## src/rtl/dcache_mshr_pkg.sv

```systemverilog
// Shared types for the data-cache miss-status holding register file.
//   BUS_COMMAND         : memory port command encoding used by the Dmem bus
//   ENTRY_STATE         : lifecycle of one outstanding-miss entry
//   MSHR_ENTRY          : per-entry payload (state, block address, LSQ index, memory tag)
//   DCACHE_BLOCK_OFFSET : log2 of the cache block size in bytes
//   block_addr()        : clears the in-block offset bits of a byte address
package dcache_mshr_pkg;

    typedef enum logic [1:0] {
        BUS_NONE  = 2'h0,
        BUS_LOAD  = 2'h1,
        BUS_STORE = 2'h2
    } BUS_COMMAND;

    typedef enum logic [1:0] {
        INVALID    = 2'h0,
        WAIT_ISSUE = 2'h1,
        WAIT_DATA  = 2'h2
    } ENTRY_STATE;

    localparam int DCACHE_BLOCK_OFFSET = 3;

    // Entries hold the LSQ index in a fixed-width field so the struct can live
    // in the package; the top narrows it back to LSQ_IDX_W on the way out.
    localparam int MSHR_LSQ_IDX_MAX_W = 8;

    typedef struct packed {
        ENTRY_STATE                    state;
        logic [63:0]                   addr;
        logic [MSHR_LSQ_IDX_MAX_W-1:0] lsq_idx;
        logic [3:0]                    mem_tag;
    } MSHR_ENTRY;

    function automatic logic [63:0] block_addr(input logic [63:0] byte_addr);
        return {byte_addr[63:DCACHE_BLOCK_OFFSET], {DCACHE_BLOCK_OFFSET{1'b0}}};
    endfunction

endpackage

```

## src/rtl/dcache_mshr_if.sv

```systemverilog
// Bundle of every signal between the MSHR file and its neighbours:
//   request side  : req_valid/req_addr/req_lsq_idx in, req_ready/req_conflict out
//   memory side   : mem_busy, Dmem2proc_response/tag/data in,
//                   proc2Dmem_command/addr out
//   fill side     : fill_valid/fill_addr/fill_data/fill_lsq_idx out
//   status        : occupancy, full out
// modport slave  : the MSHR file itself
// modport master : controller / memory model driving the MSHR file
interface dcache_mshr_if
    import dcache_mshr_pkg::*;
#(
    parameter int NUM_MSHR  = 4,
    parameter int LSQ_IDX_W = 3
);
    localparam int OCC_W = $clog2(NUM_MSHR + 1);

    logic                 req_valid;
    logic [63:0]          req_addr;
    logic [LSQ_IDX_W-1:0] req_lsq_idx;
    logic                 req_ready;
    logic                 req_conflict;

    logic                 mem_busy;
    BUS_COMMAND           proc2Dmem_command;
    logic [63:0]          proc2Dmem_addr;
    logic [3:0]           Dmem2proc_response;
    logic [3:0]           Dmem2proc_tag;
    logic [63:0]          Dmem2proc_data;

    logic                 fill_valid;
    logic [63:0]          fill_addr;
    logic [63:0]          fill_data;
    logic [LSQ_IDX_W-1:0] fill_lsq_idx;

    logic [OCC_W-1:0]     occupancy;
    logic                 full;

    modport slave (
        input  req_valid, req_addr, req_lsq_idx,
        input  mem_busy, Dmem2proc_response, Dmem2proc_tag, Dmem2proc_data,
        output req_ready, req_conflict,
        output proc2Dmem_command, proc2Dmem_addr,
        output fill_valid, fill_addr, fill_data, fill_lsq_idx,
        output occupancy, full
    );

    modport master (
        output req_valid, req_addr, req_lsq_idx,
        output mem_busy, Dmem2proc_response, Dmem2proc_tag, Dmem2proc_data,
        input  req_ready, req_conflict,
        input  proc2Dmem_command, proc2Dmem_addr,
        input  fill_valid, fill_addr, fill_data, fill_lsq_idx,
        input  occupancy, full
    );

endinterface

```

## src/rtl/dcache_mshr_pri_enc.sv

```systemverilog
// Lowest-index priority encoder.
//   req   : one request bit per entry
//   found : at least one request bit is set
//   idx   : index of the lowest set bit (0 when found is low)
module mshr_pri_enc #(
    parameter int N     = 4,
    parameter int IDX_W = $clog2(N)
) (
    input  logic [N-1:0]     req,
    output logic             found,
    output logic [IDX_W-1:0] idx
);

    // Walk from the top down so the last hit written is the lowest index.
    always_comb begin
        found = |req;
        idx   = '0;
        for (int i = N - 1; i >= 0; i--) begin
            if (req[i]) begin
                idx = IDX_W'(i);
            end
        end
    end

endmodule

```

## src/rtl/dcache_mshr.sv

```systemverilog
// Miss-status holding register file between the Dcache controller and the
// data memory port. Accepts block-miss loads, issues them as BUS_LOAD, binds
// each to the transaction tag memory returns, and on completion delivers the
// block address, data and LSQ index of the waiting miss.
//   clock, reset : system clock, asynchronous active-high reset
//   bus          : dcache_mshr_if.slave (request, memory, fill and status signals)
module dcache_mshr
    import dcache_mshr_pkg::*;
#(
    parameter int NUM_MSHR  = 4,
    parameter int LSQ_IDX_W = 3
) (
    input logic          clock,
    input logic          reset,
    dcache_mshr_if.slave bus
);

    localparam int IDX_W = $clog2(NUM_MSHR);
    localparam int OCC_W = $clog2(NUM_MSHR + 1);

    MSHR_ENTRY entry_q [NUM_MSHR];
    logic [OCC_W-1:0] occ_q;

    logic                 fill_valid_q;
    logic [63:0]          fill_addr_q;
    logic [63:0]          fill_data_q;
    logic [LSQ_IDX_W-1:0] fill_lsq_idx_q;

    logic [NUM_MSHR-1:0] free_vec;
    logic [NUM_MSHR-1:0] issue_vec;
    logic [NUM_MSHR-1:0] hit_vec;
    logic [NUM_MSHR-1:0] done_vec;

    logic             free_found, issue_found, done_found;
    logic [IDX_W-1:0] free_idx, issue_idx, done_idx;

    logic [63:0] req_blk;
    logic        alloc;
    logic        issue;
    logic        issue_ack;

    logic dup_tag;
    logic dup_addr;

    // Per-entry classification, all from registered state plus this cycle's inputs.
    always_comb begin
        req_blk   = block_addr(bus.req_addr);
        free_vec  = '0;
        issue_vec = '0;
        hit_vec   = '0;
        done_vec  = '0;
        for (int i = 0; i < NUM_MSHR; i++) begin
            free_vec[i]  = (entry_q[i].state == INVALID);
            issue_vec[i] = (entry_q[i].state == WAIT_ISSUE);
            hit_vec[i]   = (entry_q[i].state != INVALID) && (entry_q[i].addr == req_blk);
            done_vec[i]  = (entry_q[i].state == WAIT_DATA) &&
                           (bus.Dmem2proc_tag != 4'h0) &&
                           (entry_q[i].mem_tag == bus.Dmem2proc_tag);
        end
    end

    mshr_pri_enc #(.N(NUM_MSHR), .IDX_W(IDX_W)) u_free_enc (
        .req   (free_vec),
        .found (free_found),
        .idx   (free_idx)
    );

    mshr_pri_enc #(.N(NUM_MSHR), .IDX_W(IDX_W)) u_issue_enc (
        .req   (issue_vec),
        .found (issue_found),
        .idx   (issue_idx)
    );

    // Memory never has two live copies of a tag, so at most one bit is set here.
    mshr_pri_enc #(.N(NUM_MSHR), .IDX_W(IDX_W)) u_done_enc (
        .req   (done_vec),
        .found (done_found),
        .idx   (done_idx)
    );

    // A conflicting request is refused even when the matching entry completes
    // this cycle; the free check only sees entries free before this edge.
    assign alloc            = bus.req_valid && !(|hit_vec) && free_found;
    assign bus.req_ready    = alloc;
    assign bus.req_conflict = bus.req_valid && (|hit_vec);

    // The writeback store owns the port while mem_busy is high, so any
    // response seen then belongs to it and must not bind to an entry.
    assign issue     = !bus.mem_busy && issue_found;
    assign issue_ack = issue && (bus.Dmem2proc_response != 4'h0);

    always_comb begin
        bus.proc2Dmem_command = BUS_NONE;
        bus.proc2Dmem_addr    = '0;
        if (issue) begin
            bus.proc2Dmem_command = BUS_LOAD;
            bus.proc2Dmem_addr    = entry_q[issue_idx].addr;
        end
    end

    // Entry updates: completion, issue and allocation touch disjoint states
    // (WAIT_DATA, WAIT_ISSUE, INVALID), so they never collide on one entry.
    always_ff @(posedge clock or posedge reset) begin
        if (reset) begin
            for (int i = 0; i < NUM_MSHR; i++) begin
                entry_q[i] <= '0;
            end
        end else begin
            for (int i = 0; i < NUM_MSHR; i++) begin
                if (done_vec[i]) begin
                    entry_q[i].state <= INVALID;
                end
                if (issue_ack && (issue_idx == IDX_W'(i))) begin
                    entry_q[i].state   <= WAIT_DATA;
                    entry_q[i].mem_tag <= bus.Dmem2proc_response;
                end
                if (alloc && (free_idx == IDX_W'(i))) begin
                    entry_q[i].state   <= WAIT_ISSUE;
                    entry_q[i].addr    <= req_blk;
                    entry_q[i].lsq_idx <= MSHR_LSQ_IDX_MAX_W'(bus.req_lsq_idx);
                    entry_q[i].mem_tag <= 4'h0;
                end
            end
        end
    end

    // Fill registers: one-cycle pulse per matched completion, payload held otherwise.
    always_ff @(posedge clock or posedge reset) begin
        if (reset) begin
            fill_valid_q   <= 1'b0;
            fill_addr_q    <= '0;
            fill_data_q    <= '0;
            fill_lsq_idx_q <= '0;
        end else begin
            fill_valid_q <= done_found;
            if (done_found) begin
                fill_addr_q    <= entry_q[done_idx].addr;
                fill_data_q    <= bus.Dmem2proc_data;
                fill_lsq_idx_q <= LSQ_IDX_W'(entry_q[done_idx].lsq_idx);
            end
        end
    end

    always_ff @(posedge clock or posedge reset) begin
        if (reset) begin
            occ_q <= '0;
        end else begin
            occ_q <= occ_q + OCC_W'(alloc) - OCC_W'(done_found);
        end
    end

    assign bus.fill_valid   = fill_valid_q;
    assign bus.fill_addr    = fill_addr_q;
    assign bus.fill_data    = fill_data_q;
    assign bus.fill_lsq_idx = fill_lsq_idx_q;
    assign bus.occupancy    = occ_q;
    assign bus.full         = (occ_q == OCC_W'(NUM_MSHR));

    // Structural invariants: live tags are unique, pending blocks are unique.
    always_comb begin
        dup_tag  = 1'b0;
        dup_addr = 1'b0;
        for (int i = 0; i < NUM_MSHR; i++) begin
            for (int j = i + 1; j < NUM_MSHR; j++) begin
                if ((entry_q[i].state == WAIT_DATA) && (entry_q[j].state == WAIT_DATA) &&
                    (entry_q[i].mem_tag == entry_q[j].mem_tag)) begin
                    dup_tag = 1'b1;
                end
                if ((entry_q[i].state != INVALID) && (entry_q[j].state != INVALID) &&
                    (entry_q[i].addr == entry_q[j].addr)) begin
                    dup_addr = 1'b1;
                end
            end
        end
    end

    always @(posedge clock) begin
        if (!reset) begin
            assert (!dup_tag);
            assert (!dup_addr);
        end
    end

endmodule

```

## src/flat_wrapper.sv

```systemverilog
// flat-port wrapper written by rule: the top's interface ports become plain ports
module dcache_mshr_flat import dcache_mshr_pkg::*;
#(
    parameter int NUM_MSHR  = 4,
    parameter int LSQ_IDX_W = 3
)
  (clock, reset, bus_req_valid, bus_req_addr, bus_req_lsq_idx, bus_mem_busy, bus_Dmem2proc_response, bus_Dmem2proc_tag, bus_Dmem2proc_data, bus_req_ready, bus_req_conflict, bus_proc2Dmem_command, bus_proc2Dmem_addr, bus_fill_valid, bus_fill_addr, bus_fill_data, bus_fill_lsq_idx, bus_occupancy, bus_full);
  dcache_mshr_if #(.NUM_MSHR(NUM_MSHR), .LSQ_IDX_W(LSQ_IDX_W)) bus_i ();
  input logic clock;
  input logic reset;
  input wire logic [$bits(bus_i.req_valid)-1:0] bus_req_valid;
  input wire logic [$bits(bus_i.req_addr)-1:0] bus_req_addr;
  input wire logic [$bits(bus_i.req_lsq_idx)-1:0] bus_req_lsq_idx;
  input wire logic [$bits(bus_i.mem_busy)-1:0] bus_mem_busy;
  input wire logic [$bits(bus_i.Dmem2proc_response)-1:0] bus_Dmem2proc_response;
  input wire logic [$bits(bus_i.Dmem2proc_tag)-1:0] bus_Dmem2proc_tag;
  input wire logic [$bits(bus_i.Dmem2proc_data)-1:0] bus_Dmem2proc_data;
  output wire logic [$bits(bus_i.req_ready)-1:0] bus_req_ready;
  output wire logic [$bits(bus_i.req_conflict)-1:0] bus_req_conflict;
  output wire logic [$bits(bus_i.proc2Dmem_command)-1:0] bus_proc2Dmem_command;
  output wire logic [$bits(bus_i.proc2Dmem_addr)-1:0] bus_proc2Dmem_addr;
  output wire logic [$bits(bus_i.fill_valid)-1:0] bus_fill_valid;
  output wire logic [$bits(bus_i.fill_addr)-1:0] bus_fill_addr;
  output wire logic [$bits(bus_i.fill_data)-1:0] bus_fill_data;
  output wire logic [$bits(bus_i.fill_lsq_idx)-1:0] bus_fill_lsq_idx;
  output wire logic [$bits(bus_i.occupancy)-1:0] bus_occupancy;
  output wire logic [$bits(bus_i.full)-1:0] bus_full;
  assign bus_i.req_valid = bus_req_valid;
  assign bus_i.req_addr = bus_req_addr;
  assign bus_i.req_lsq_idx = bus_req_lsq_idx;
  assign bus_i.mem_busy = bus_mem_busy;
  assign bus_i.Dmem2proc_response = bus_Dmem2proc_response;
  assign bus_i.Dmem2proc_tag = bus_Dmem2proc_tag;
  assign bus_i.Dmem2proc_data = bus_Dmem2proc_data;
  assign bus_req_ready = bus_i.req_ready;
  assign bus_req_conflict = bus_i.req_conflict;
  assign bus_proc2Dmem_command = bus_i.proc2Dmem_command;
  assign bus_proc2Dmem_addr = bus_i.proc2Dmem_addr;
  assign bus_fill_valid = bus_i.fill_valid;
  assign bus_fill_addr = bus_i.fill_addr;
  assign bus_fill_data = bus_i.fill_data;
  assign bus_fill_lsq_idx = bus_i.fill_lsq_idx;
  assign bus_occupancy = bus_i.occupancy;
  assign bus_full = bus_i.full;
  dcache_mshr #(.NUM_MSHR(NUM_MSHR), .LSQ_IDX_W(LSQ_IDX_W)) u_core (.clock(clock), .reset(reset), .bus(bus_i));
endmodule
```

## config.mk

```make
export PLATFORM = ihp-sg13g2
export DESIGN_NAME = dcache_mshr_flat
export DESIGN_NICKNAME = d
export VERILOG_FILES = /design/src/rtl/dcache_mshr_pkg.sv /design/src/rtl/dcache_mshr_if.sv /design/src/rtl/dcache_mshr_pri_enc.sv /design/src/rtl/dcache_mshr.sv /design/src/flat_wrapper.sv
export SDC_FILE = /design/constraint.sdc
export NUM_CORES = 1
export LEC_CHECK = 0
export ABC_AREA = 1
export BUFFER_PORTS_ARGS = -buffer_cell sg13g2_buf_4
export CELL_PAD_IN_SITES_DETAIL_PLACEMENT = 1
export CELL_PAD_IN_SITES_GLOBAL_PLACEMENT = 2
export CORE_MARGIN = 24
export CORE_UTILIZATION = 36
export CTS_CLUSTER_SIZE = 7
export DETAILED_ROUTE_END_ITERATION = 10
export PLACE_DENSITY = 0.84
export SYNTH_ARGS = -nofsm -noshare
export SYNTH_HDL_FRONTEND = slang
export SYNTH_SLANG_ARGS = --single-unit
```

## constraint.sdc

```tcl
create_clock -name clock -period 24.2 [get_ports clock]
set_input_delay 7.26 -clock clock [delete_from_list [all_inputs] [get_ports clock]]
set_output_delay 7.26 -clock clock [all_outputs]
set_load 0.1 [all_outputs]
```

==> flow_metrics.env, run 1 <==
export IMPL_grt_pass1_wl_um=262000
export IMPL_dp_hpwl_um=162000
export IMPL_htreeDepth=4
export IMPL_worstPathArrival_ps=9250
export IMPL_syn2layout_area_growth_pct=9.024
export IMPL_syn_inst=3502
export IMPL_cts_resized=0
export IMPL_clkLatencyLatePin_ps=350
export IMPL_clk_path_buf_depth=3
export IMPL_yosysTopAreaCell="dfrbpq_1"
export IMPL_syn_area_um2=51310
export IMPL_cts_sinks=412
export IMPL_grt_usage_pct=13.46
export IMPL_rows=99
export IMPL_wl_metal2_um=83990
export IMPL_fp_dieW_um=425.5
export IMPL_grt_overflow_total=0
export IMPL_cts_hold_buffers=0
export IMPL_first_pass_iters=5
export IMPL_synthTopCellsByCount="nand2_1, o21ai_1, dfrbpq_1"
export IMPL_path_max_fanout=7
export IMPL_avgSynthCellArea_um2=14.65
export IMPL_power_w=0.003782
export IMPL_port_buffers=336
export IMPL_antenna_found_initial=0
export IMPL_cts_buffers=76
export IMPL_yosys_top_cells_area="dfrbpq_1, nand2_1, o21ai_1, buf_8, a21oi_1"
export IMPL_synth_cell_types=39
export IMPL_min_path_type="reg -> reg"
export IMPL_cts_root_buffer="buf_16"
export IMPL_clkSlewWorstSetupHoldPaths_ps=20
export IMPL_fin_crit_sh_pct=68.23
export IMPL_fin_crit_ps=16510
export IMPL_drive_above_1_share_pct=16.65
export IMPL_violations="max-fanout violations"
export IMPL_drv_fanout=1
export IMPL_slew_viol_final=0
export IMPL_ys_flop_type="dfrbpq_1"
export IMPL_grt_pass1_vias=27570
export IMPL_drtAntennaViolNets=0
export IMPL_hold_slack_ps=291.9
export IMPL_postCtsSetupBuffers=0
export IMPL_coreArea_um2=141200
export IMPL_synthMuxAreaShare_pct=2.263
export IMPL_start_util_pct=36.34
export IMPL_cp_end_kind="output pin"
export IMPL_synth_sequential_area_ratio_pct=39.34
export IMPL_vdd_drop_max_uv=1879
export IMPL_tightest_slew_ps=502.7
export IMPL_wl_per_cell_um=49.59
export IMPL_nFillCells=10100
export IMPL_hold_viol=0
export IMPL_crit_path_start_kind="primary input"
export IMPL_yosysMostFrequentCell="nand2_1"
export IMPL_topRoutingLayerUsed="Metal5"
export IMPL_cp_data_required_time_ps=16940
export IMPL_totalNegativeSetupSlack_ps=0
export IMPL_die_height_um=425.5
export IMPL_ioPinCount=347
export IMPL_synth_seq_cells=412
export IMPL_max_freq_ghz=0.06056
export IMPL_crit_type="in -> out"
export IMPL_rsz0062_at_grt="false"
export IMPL_power_density_nw_per_um2=67.61
export IMPL_wl_um=193700
export IMPL_first_iter_violations=2777
export IMPL_final_net_count=4044
export IMPL_status="finished with violations"
export IMPL_cts_tree="built"
export IMPL_slew_headroom_pct=79.95
export IMPL_grt_max_degree=17
export IMPL_wl_metal3_um=91210
export IMPL_antenna_cells=0
export IMPL_fin_skew_ps=20.92
export IMPL_synth_top_area_share_pct=39.34
export IMPL_setup_viol=0
export IMPL_synth_simple_area_share_pct=21.02
export IMPL_viasPerCell=7.184
export IMPL_post_route_util_pct=39.62
export IMPL_synth_comb_area_leader="simple AND/OR/NAND/NOR gates"
export IMPL_vias=28050
export IMPL_gp_congestion=0.6840
export IMPL_leakage_nw=5324
export IMPL_drc_errors=0
export IMPL_taps=0
export IMPL_synth_compound_area_share_pct=17.23
export IMPL_synth_xor_area_share_pct=2.348
export IMPL_dieArea_um2=181100
export IMPL_wl_metal4_um=16740
export IMPL_synth_warnings=1
export IMPL_drv_cap=0
-- kinds of logic (layout without fill, tap and decap cells) --
family                 count (synthesis)  count (layout)
other                                  1               7
flip-flops                           412             412
AO/OA/AOI/OAI                        903             903
buffers and inverters                697            1094
multiplexers                          64              64
AND/OR/NAND/NOR                     1342            1342
XOR/XNOR                              83              83
-- sequential cells by signal (all words and copies together), names as in the netlist --
name / cells
u_core.entry_q: 280
u_core.bus.fill_data: 64
u_core.bus.occupancy: 3
u_core.bus.fill_valid: 1
u_core.bus.fill_lsq_idx: 3
u_core.bus.fill_addr: 61
-- path summary, 6_finish.rpt --
kind	startpoint	endpoint	slack (ps)	depth (start not counted)
worst max register to register	u_core.entry_q[226]	u_core.entry_q[213]	20670	21
worst min-delay path	u_core.entry_q[6]	u_core.entry_q[6]	290	2
worst max-delay path	bus_req_addr[36]	bus_req_ready	7690	15
min in group asynchronous	reset	u_core.bus.fill_addr[24]	7300	2
worst min register to register	u_core.entry_q[6]	u_core.entry_q[6]	290	2
max in group asynchronous	reset	u_core.bus.fill_data[13]	15000	10
-- placed cells by master, fill, tap and decap left out, drive strengths merged --
master    n
tielo     7
nor3     13
mux2     64
xor2     71
a22oi   117
and4     12
a21o      5
nand3    29
nor2    265
nand2   885
dfrbpq  412
nor4     28
nand3b    4
a21oi   250
nor2b    19
buf     734
nand4    40
o21ai   455
inv     360
and2     20
nand2b   26
xnor2    12
or4       1
a221oi   76
-- stage by stage --
step	setup slack, ps	std cells	area (um2)
final	7687	3905	55940
after global routing	7638	3905	55940
after CTS	7777	3905	55940
after detailed placement	7780	3823	52260
after global placement	7760	3823	52260
after floorplan	8328	3508	51350
-- per-layer routing --
metal / GRT usage, % / vias to the layer above
Metal1: - / 12610
Metal2: 29.93 / 13810
Metal3: 22.87 / 1494
Metal4: 1.574 / 139
Metal5: 0.2098 / -
-- worst max-delay path, cell delays in order --
cell,delay [ps]
buf_4,160
inv_16,40
buf_1,190
nor2_1,370
a21oi_1,90
nand3_1,60
nor2_1,90
nand2_2,50
nor2_1,40
nand2_2,40
nand2_2,70
nor3_2,310
nand2_1,220
inv_1,70
buf_4,170
-- final cells by class --
cell class / count / area [um2] / share of cell area (%)
clock buffers: 81 / 3674 / 6.568
clock inverters: 1 / 5.443 / 0.009730
inverters: 359 / 2852 / 5.099
multi-input cells: 2392 / 22000 / 39.32
flip-flops and latches: 412 / 20180 / 36.08
tie cells: 7 / 50.80 / 0.09081
repair buffers: 653 / 7178 / 12.83
-- where the power goes --
part | total [W] | internal, W | switching [W]
registers | 0.00148 | 0.00129 | 0.000190
logic | 0.00158 | 0.000424 | 0.00115
clock network | 0.000730 | 0.000486 | 0.000240
Note: power is estimated with default switching activity, not from simulation.
==> run 2, diff against run 1 <==
--- a/config.mk
+++ b/config.mk
@@ -5,7 +5,7 @@
 export SDC_FILE = /design/constraint.sdc
 export NUM_CORES = 1
 export LEC_CHECK = 0
-export ABC_AREA = 1
+export ABC_AREA = 0
 export BUFFER_PORTS_ARGS = -buffer_cell sg13g2_buf_4
 export CELL_PAD_IN_SITES_DETAIL_PLACEMENT = 1
 export CELL_PAD_IN_SITES_GLOBAL_PLACEMENT = 2
==> constraint.sdc (replaced) <==
create_clock -name clock -period 13.45 [get_ports clock]
set_input_delay 4.035 -clock clock [delete_from_list [all_inputs] [get_ports clock]]
set_output_delay 4.035 -clock clock [all_outputs]
set_load 0.1 [all_outputs]
==> run 2 against run 1 <==
Compared with the run above: the flow still finishes with violations (max-fanout violations); via count fell by 34%; largest power group is now sequential cells; non-clock buffer count fell by 48; die area fell by 14%; clock skew fell by 4.7 ps; largest cell class is now registers; critical path depth decreased by 5; sequential share of layout area grew 4.9 points; cell count shrank 33%; power grew 88%; core utilization grew 1.7 points; combinational power up 80%; sequential power up 100%; first-iteration DRC count shrank 53%.
==> flow_metrics.env, run 2 <==
export IMPL_gp_congestion=0.5644
export IMPL_htreeDepth=4
export IMPL_avgSynthCellArea_um2=19.30
export IMPL_largest_reg_flops=280
export IMPL_power_switching_w=0.002728
export IMPL_slew_viol_final=0
export IMPL_drive_above_1_share_pct=17.22
export IMPL_multi_input_area_um2=17820
export IMPL_cp_data_required_time_ps=9410
export IMPL_power_density_nw_per_um2=144.0
export IMPL_clkSlewWorstSetupHoldPaths_ps=20
export IMPL_drv_fanout=1
export IMPL_synth_top_area_share_pct=46.59
export IMPL_clk_path_buf_depth=3
export IMPL_drtAntennaViolNets=0
export IMPL_crit_type="in -> out"
export IMPL_tightest_slew_ps=631.3
export IMPL_dp_hpwl_um=104800
export IMPL_postCtsSetupBuffers=0
export IMPL_yosysTopAreaCell="dfrbpq_1"
export IMPL_drv_cap=0
export IMPL_grt_pass1_vias=19710
export IMPL_fp_dieW_um=394.9
export IMPL_cts_resized=0
export IMPL_wl_um=126300
export IMPL_fin_crit_sh_pct=74.86
export IMPL_synth_sequential_area_ratio_pct=46.59
export IMPL_switching_share_pct=38.44
export IMPL_syn_inst=2245
export IMPL_synth_cell_types=32
export IMPL_clkLatencyLatePin_ps=340
export IMPL_synth_seq_cells=412
export IMPL_yosys_top_cells_area="dfrbpq_1, mux2_1, buf_8, xor2_1, a22oi_1"
export IMPL_cts_root_buffer="buf_16"
export IMPL_drc_errors=0
export IMPL_antenna_cells=0
export IMPL_synthTopCellsByCount="dfrbpq_1, mux2_1, o21ai_1"
export IMPL_combPwrFrac_pct=40.1
export IMPL_slew_headroom_pct=74.82
export IMPL_rows=91
export IMPL_path_max_fanout=7
export IMPL_leakage_nw=4528
export IMPL_ioPinCount=347
export IMPL_final_common_cell="dfrbpq_1"
export IMPL_fin_skew_ps=16.26
export IMPL_p_clk_share_pct=18.2
export IMPL_cts_hold_buffers=0
export IMPL_syn_area_um2=43330
export IMPL_final_cell_mix="dfrbpq_1, mux2_1, buf_4"
export IMPL_syn2layout_area_growth_pct=13.76
export IMPL_postLayoutSetupSlackWorst_ps=3381
export IMPL_grt_pass1_wl_um=176400
export IMPL_regMostFlops="u_core.entry_q"
export IMPL_port_buffers=336
export IMPL_antenna_found_initial=0
export IMPL_grt_usage_pct=10.32
export IMPL_cts_tree="built"
export IMPL_wl_per_cell_um=48.11
export IMPL_violations="max-fanout violations"
export IMPL_intPower_w=0.004364
export IMPL_coreArea_um2=119200
export IMPL_dieArea_um2=156000
export IMPL_start_util_pct=36.35
export IMPL_first_pass_iters=5
export IMPL_seq_power_share_pct=41.7
export IMPL_totalNegativeSetupSlack_ps=0
export IMPL_grt_max_degree=17
export IMPL_cts_buffers=76
export IMPL_ys_flop_type="dfrbpq_1"
export IMPL_worstPathArrival_ps=6030
export IMPL_die_height_um=394.9
export IMPL_vias=18640
export IMPL_cts_sinks=412
export IMPL_grt_overflow_total=0
export IMPL_fin_crit_ps=10070
export IMPL_vdd_drop_max_uv=1937
export IMPL_setup_viol=0
export IMPL_status="finished with violations"
export IMPL_min_path_type="reg -> reg"
export IMPL_cp_end_kind="output pin"
export IMPL_regArea_um2=20180
export IMPL_synth_warnings=1
export IMPL_hold_viol=0
export IMPL_max_freq_ghz=0.09932
export IMPL_taps=0
export IMPL_nFillCells=7821
export IMPL_rsz0062_at_grt="false"
export IMPL_yosysMostFrequentCell="dfrbpq_1"
export IMPL_final_net_count=2764
export IMPL_viasPerCell=7.100
export IMPL_crit_path_start_kind="primary input"
export IMPL_first_iter_violations=1316
export IMPL_pre_cts_slack_ps=3475
[run 2: worst paths after layout]
kind,startpoint,endpoint,slack (ps),cells past startpoint
worst max-delay path,bus_req_addr[31],bus_req_ready,3380,10
worst min-delay path,u_core.bus.occupancy[2],u_core.bus.occupancy[2],290,1
worst max register to register,u_core.entry_q[228],u_core.entry_q[197],9720,13
worst min register to register,u_core.bus.occupancy[2],u_core.bus.occupancy[2],290,1
max in group asynchronous,reset,u_core.bus.fill_data[10],7610,9
min in group asynchronous,reset,u_core.entry_q[24],4030,2
[run 2: final cells by class]
type                            count  area share (%)
Inverter                          132           1.483
Tie cell                            7          0.1031
Multi-Input combinational cell   1387           36.14
Clock buffer                       81           7.454
Sequential cell                   412           40.95
Clock inverter                      1         0.01104
Timing Repair Buffer              605           13.86
[run 2: power groups by stage]
| stage | sequential, W | combinational [W] | clock, W |
|---|---|---|---|
| 6_report | 0.00296 | 0.00285 | 0.00129 |
| 5_1_grt | 0.00301 | 0.00300 | 0.00134 |
| 4_1_cts | 0.00295 | 0.00285 | 0.00129 |
| 3_5_place_dp | 0.00295 | 0.00283 | 0 |
| 3_3_place_gp | 0.00293 | 0.00280 | 0 |
| 2_1_floorplan | 0.00339 | 0.00160 | 0 |
[run 2: cell families after synthesis]
group	share of synthesized area, %
flip-flops	46.59
other	0.01675
buffers and inverters	12.29
XOR/XNOR	5.428
AND/OR/NAND/NOR	10.14
multiplexers	15.62
AO/OA/AOI/OAI	9.921
[run 2: metal layers]
layer	vias to the layer above	routed length (um)	global-route usage [%]
Metal5	-	379	0.06770
Metal2	9251	65670	25.28
Metal1	8830	-	-
Metal4	22	4130	0.1967
Metal3	535	56120	16.56
[run 2: critical path: stages]
cell and delay (ps):
buf_4 70, buf_1 200, xor2_1 230, nor4_1 320, nand4_1 310, nor4_2 150
a22oi_1 250, nand3_1 230, inv_1 70, buf_4 150
[run 2: metrics by stage]
step	util, %	cell area (um2)	instances	total power (W)	hold slack (ps)
final	41.35	49290	2625	0.007096	293.7
after global routing	41.35	49290	2625	0.007350	307.1
after CTS	41.35	49290	2625	0.007085	298.3
after detailed placement	38.26	45610	2543	0.005786	295.2
after global placement	38.26	45610	2543	0.005727	286.4
after floorplan	-	43370	2251	0.004997	291.2
==> run 3, diff against run 2 <==
--- a/config.mk
+++ b/config.mk
@@ -13,7 +13,7 @@
 export CORE_UTILIZATION = 36
 export CTS_CLUSTER_SIZE = 7
 export DETAILED_ROUTE_END_ITERATION = 10
-export PLACE_DENSITY = 0.84
+export PLACE_DENSITY = 0.81
 export SYNTH_ARGS = -nofsm -noshare
 export SYNTH_HDL_FRONTEND = slang
 export SYNTH_SLANG_ARGS = --single-unit
==> constraint.sdc (replaced) <==
create_clock -name clock -period 9.9 [get_ports clock]
set_input_delay 2.97 -clock clock [delete_from_list [all_inputs] [get_ports clock]]
set_output_delay 2.97 -clock clock [all_outputs]
set_load 0.1 [all_outputs]
==> run 3 against run 2 <==
Compared with the run above: wire length grew 1.0%; flip-flop and latch count is the same; core utilization is essentially flat; count of clock-buffer cells in the layout is the same; critical path type unchanged; via count grew 0.33%; cell area is essentially flat; the flow still finishes with violations (max-fanout violations); die area is the same; global-route usage grew 0.088 points; non-clock buffer count is the same; worst setup slack lost 1400 ps.
==> flow_metrics.env, run 3 (same netlist as run 2, synthesis figures left out) <==
export IMPL_status="finished with violations"
export IMPL_violations="max-fanout violations"
export IMPL_dp_hpwl_um=105400
export IMPL_wl_metal3_um=56160
export IMPL_crit_path_start_kind="primary input"
export IMPL_coreArea_um2=119200
export IMPL_setup_viol=0
export IMPL_cts_root_buffer="buf_16"
export IMPL_cts_sinks=412
export IMPL_drc_errors=0
export IMPL_hold_viol=0
export IMPL_vdd_drop_max_uv=4588
export IMPL_grt_pass1_wl_um=177700
export IMPL_htreeDepth=4
export IMPL_clkLatencyLatePin_ps=340
export IMPL_grt_pass1_vias=19790
export IMPL_intPower_w=0.005930
export IMPL_drv_cap=0
export IMPL_wl_metal2_um=66250
export IMPL_cp_data_required_time_ps=6930
export IMPL_start_util_pct=36.35
export IMPL_rsz0062_at_grt="false"
export IMPL_regMostFlops="u_core.entry_q"
export IMPL_grt_max_degree=17
export IMPL_crit_type="in -> out"
export IMPL_min_path_type="reg -> reg"
export IMPL_antenna_cells=0
export IMPL_viasPerCell=7.124
export IMPL_taps=0
export IMPL_clk_path_buf_depth=3
export IMPL_totalNegativeSetupSlack_ps=0
export IMPL_antenna_found_initial=0
export IMPL_drtAntennaViolNets=0
export IMPL_fp_dieW_um=394.9
export IMPL_p_clk_share_pct=18.3
export IMPL_gp_congestion=0.5973
export IMPL_max_freq_ghz=0.1262
export IMPL_ioPinCount=347
export IMPL_switching_share_pct=38.47
export IMPL_final_common_cell="dfrbpq_1"
export IMPL_rows=91
export IMPL_die_height_um=394.9
export IMPL_hold_slack_ps=311.6
export IMPL_drive_above_1_share_pct=17.26
export IMPL_crit_chain="buf_4 -> xor2_1 -> nor4_1 -> nand4_1 -> nor4_2 -> a22oi_1 -> nand3_1 -> inv_1 -> buf_4"
export IMPL_first_iter_violations=1246
export IMPL_combPwrFrac_pct=40.1
export IMPL_path_max_fanout=8
export IMPL_wl_um=127600
export IMPL_fin_crit_ps=7922
export IMPL_wl_per_cell_um=48.60
export IMPL_seq_power_share_pct=41.7
export IMPL_largest_reg_flops=280
export IMPL_postCtsSetupBuffers=0
export IMPL_final_net_count=2764
export IMPL_first_pass_iters=4
export IMPL_worstPathArrival_ps=4950
export IMPL_slew_headroom_pct=64.71
export IMPL_wl_metal4_um=4198
export IMPL_power_switching_w=0.003711
export IMPL_cp_end_kind="output pin"
export IMPL_pre_cts_slack_ps=2044
export IMPL_cts_resized=0
export IMPL_slew_viol_final=0
export IMPL_cp_common_cell="buf_4"
export IMPL_fin_skew_ps=14.84
export IMPL_post_route_util_pct=41.35
export IMPL_vias=18700
export IMPL_clkSlewWorstSetupHoldPaths_ps=20
export IMPL_critPathSlowestCell="nor4_1"
export IMPL_leakage_nw=4537
export IMPL_power_density_nw_per_um2=195.7
export IMPL_dieArea_um2=156000
export IMPL_max_stage_delay_ps=480
export IMPL_drv_fanout=1
export IMPL_grt_usage_pct=10.40
export IMPL_tightest_slew_ps=884.9
export IMPL_cts_tree="built"
export IMPL_cts_buffers=76
export IMPL_postLayoutSetupSlackWorst_ps=1978
export IMPL_cts_hold_buffers=0
export IMPL_grt_overflow_total=0
export IMPL_final_cell_mix="dfrbpq_1, mux2_1, buf_4"
export IMPL_port_buffers=336
export IMPL_fin_crit_sh_pct=80.02
export IMPL_syn2layout_area_growth_pct=13.76
[run 3: changes by cell type in the layout (fill, tap and decap cells not counted)]
cell,delta
inv_1,-1
inv_2,+1
[run 3: layer usage]
| metal | vias up | GRT usage [%] | share of wire, % |
|---|---|---|---|
| Metal2 | 9332 | 24.93 | 52 |
| Metal3 | 489 | 16.76 | 44 |
| Metal1 | 8838 | - | - |
| Metal4 | 41 | 0.4851 | 3.3 |
| Metal5 | - | 0.2271 | 0.75 |
[run 3: critical path: cells and delay by family]
family	cells	cell delay [ps]
AND/OR/NAND/NOR	4	1170
buffers and inverters	3	330
XOR/XNOR	1	190
AO/OA/AOI/OAI	1	280
[run 3: through the flow]
step | instance area [um2] | power, W | cells
finish | 49290 | 0.009645 | 2625
global route | 49290 | 0.009994 | 2625
CTS | 49290 | 0.009644 | 2625
detailed placement | 45610 | 0.007874 | 2543
global placement | 45610 | 0.007798 | 2543
floorplan | 43380 | 0.006750 | 2251
[run 3: worst paths after layout]
| check | from | end | slack (ps) | depth (start not counted) |
|---|---|---|---|---|
| max | bus_req_addr[43] | bus_req_ready | 1980 | 9 |
| min | u_core.bus.occupancy[2] | u_core.bus.occupancy[2] | 310 | 1 |
| max reg2reg | u_core.entry_q[133] | u_core.entry_q[126] | 6720 | 11 |
| min reg2reg | u_core.bus.occupancy[2] | u_core.bus.occupancy[2] | 310 | 1 |
| max in group asynchronous | reset | u_core.bus.fill_data[24] | 5140 | 9 |
| min in group asynchronous | reset | u_core.bus.fill_addr[17] | 2900 | 2 |
[run 3: power groups by stage]
stage	combinational [W]	sequential, W	clock, W
final	0.00387	0.00402	0.00176
after global routing	0.00407	0.00409	0.00183
after CTS	0.00388	0.00401	0.00176
after detailed placement	0.00386	0.00402	0
after global placement	0.00382	0.00398	0
after floorplan	0.00218	0.00457	0
[run 3: final cells by class]
cell class,instances,area (um2)
Tie cell,7,50.80
Multi-Input combinational cell,1387,17820
Fill cell,7799,69920
Sequential cell,412,20180
Timing Repair Buffer,605,6829
Inverter,132,733.0
Clock inverter,1,5.443
Clock buffer,81,3674
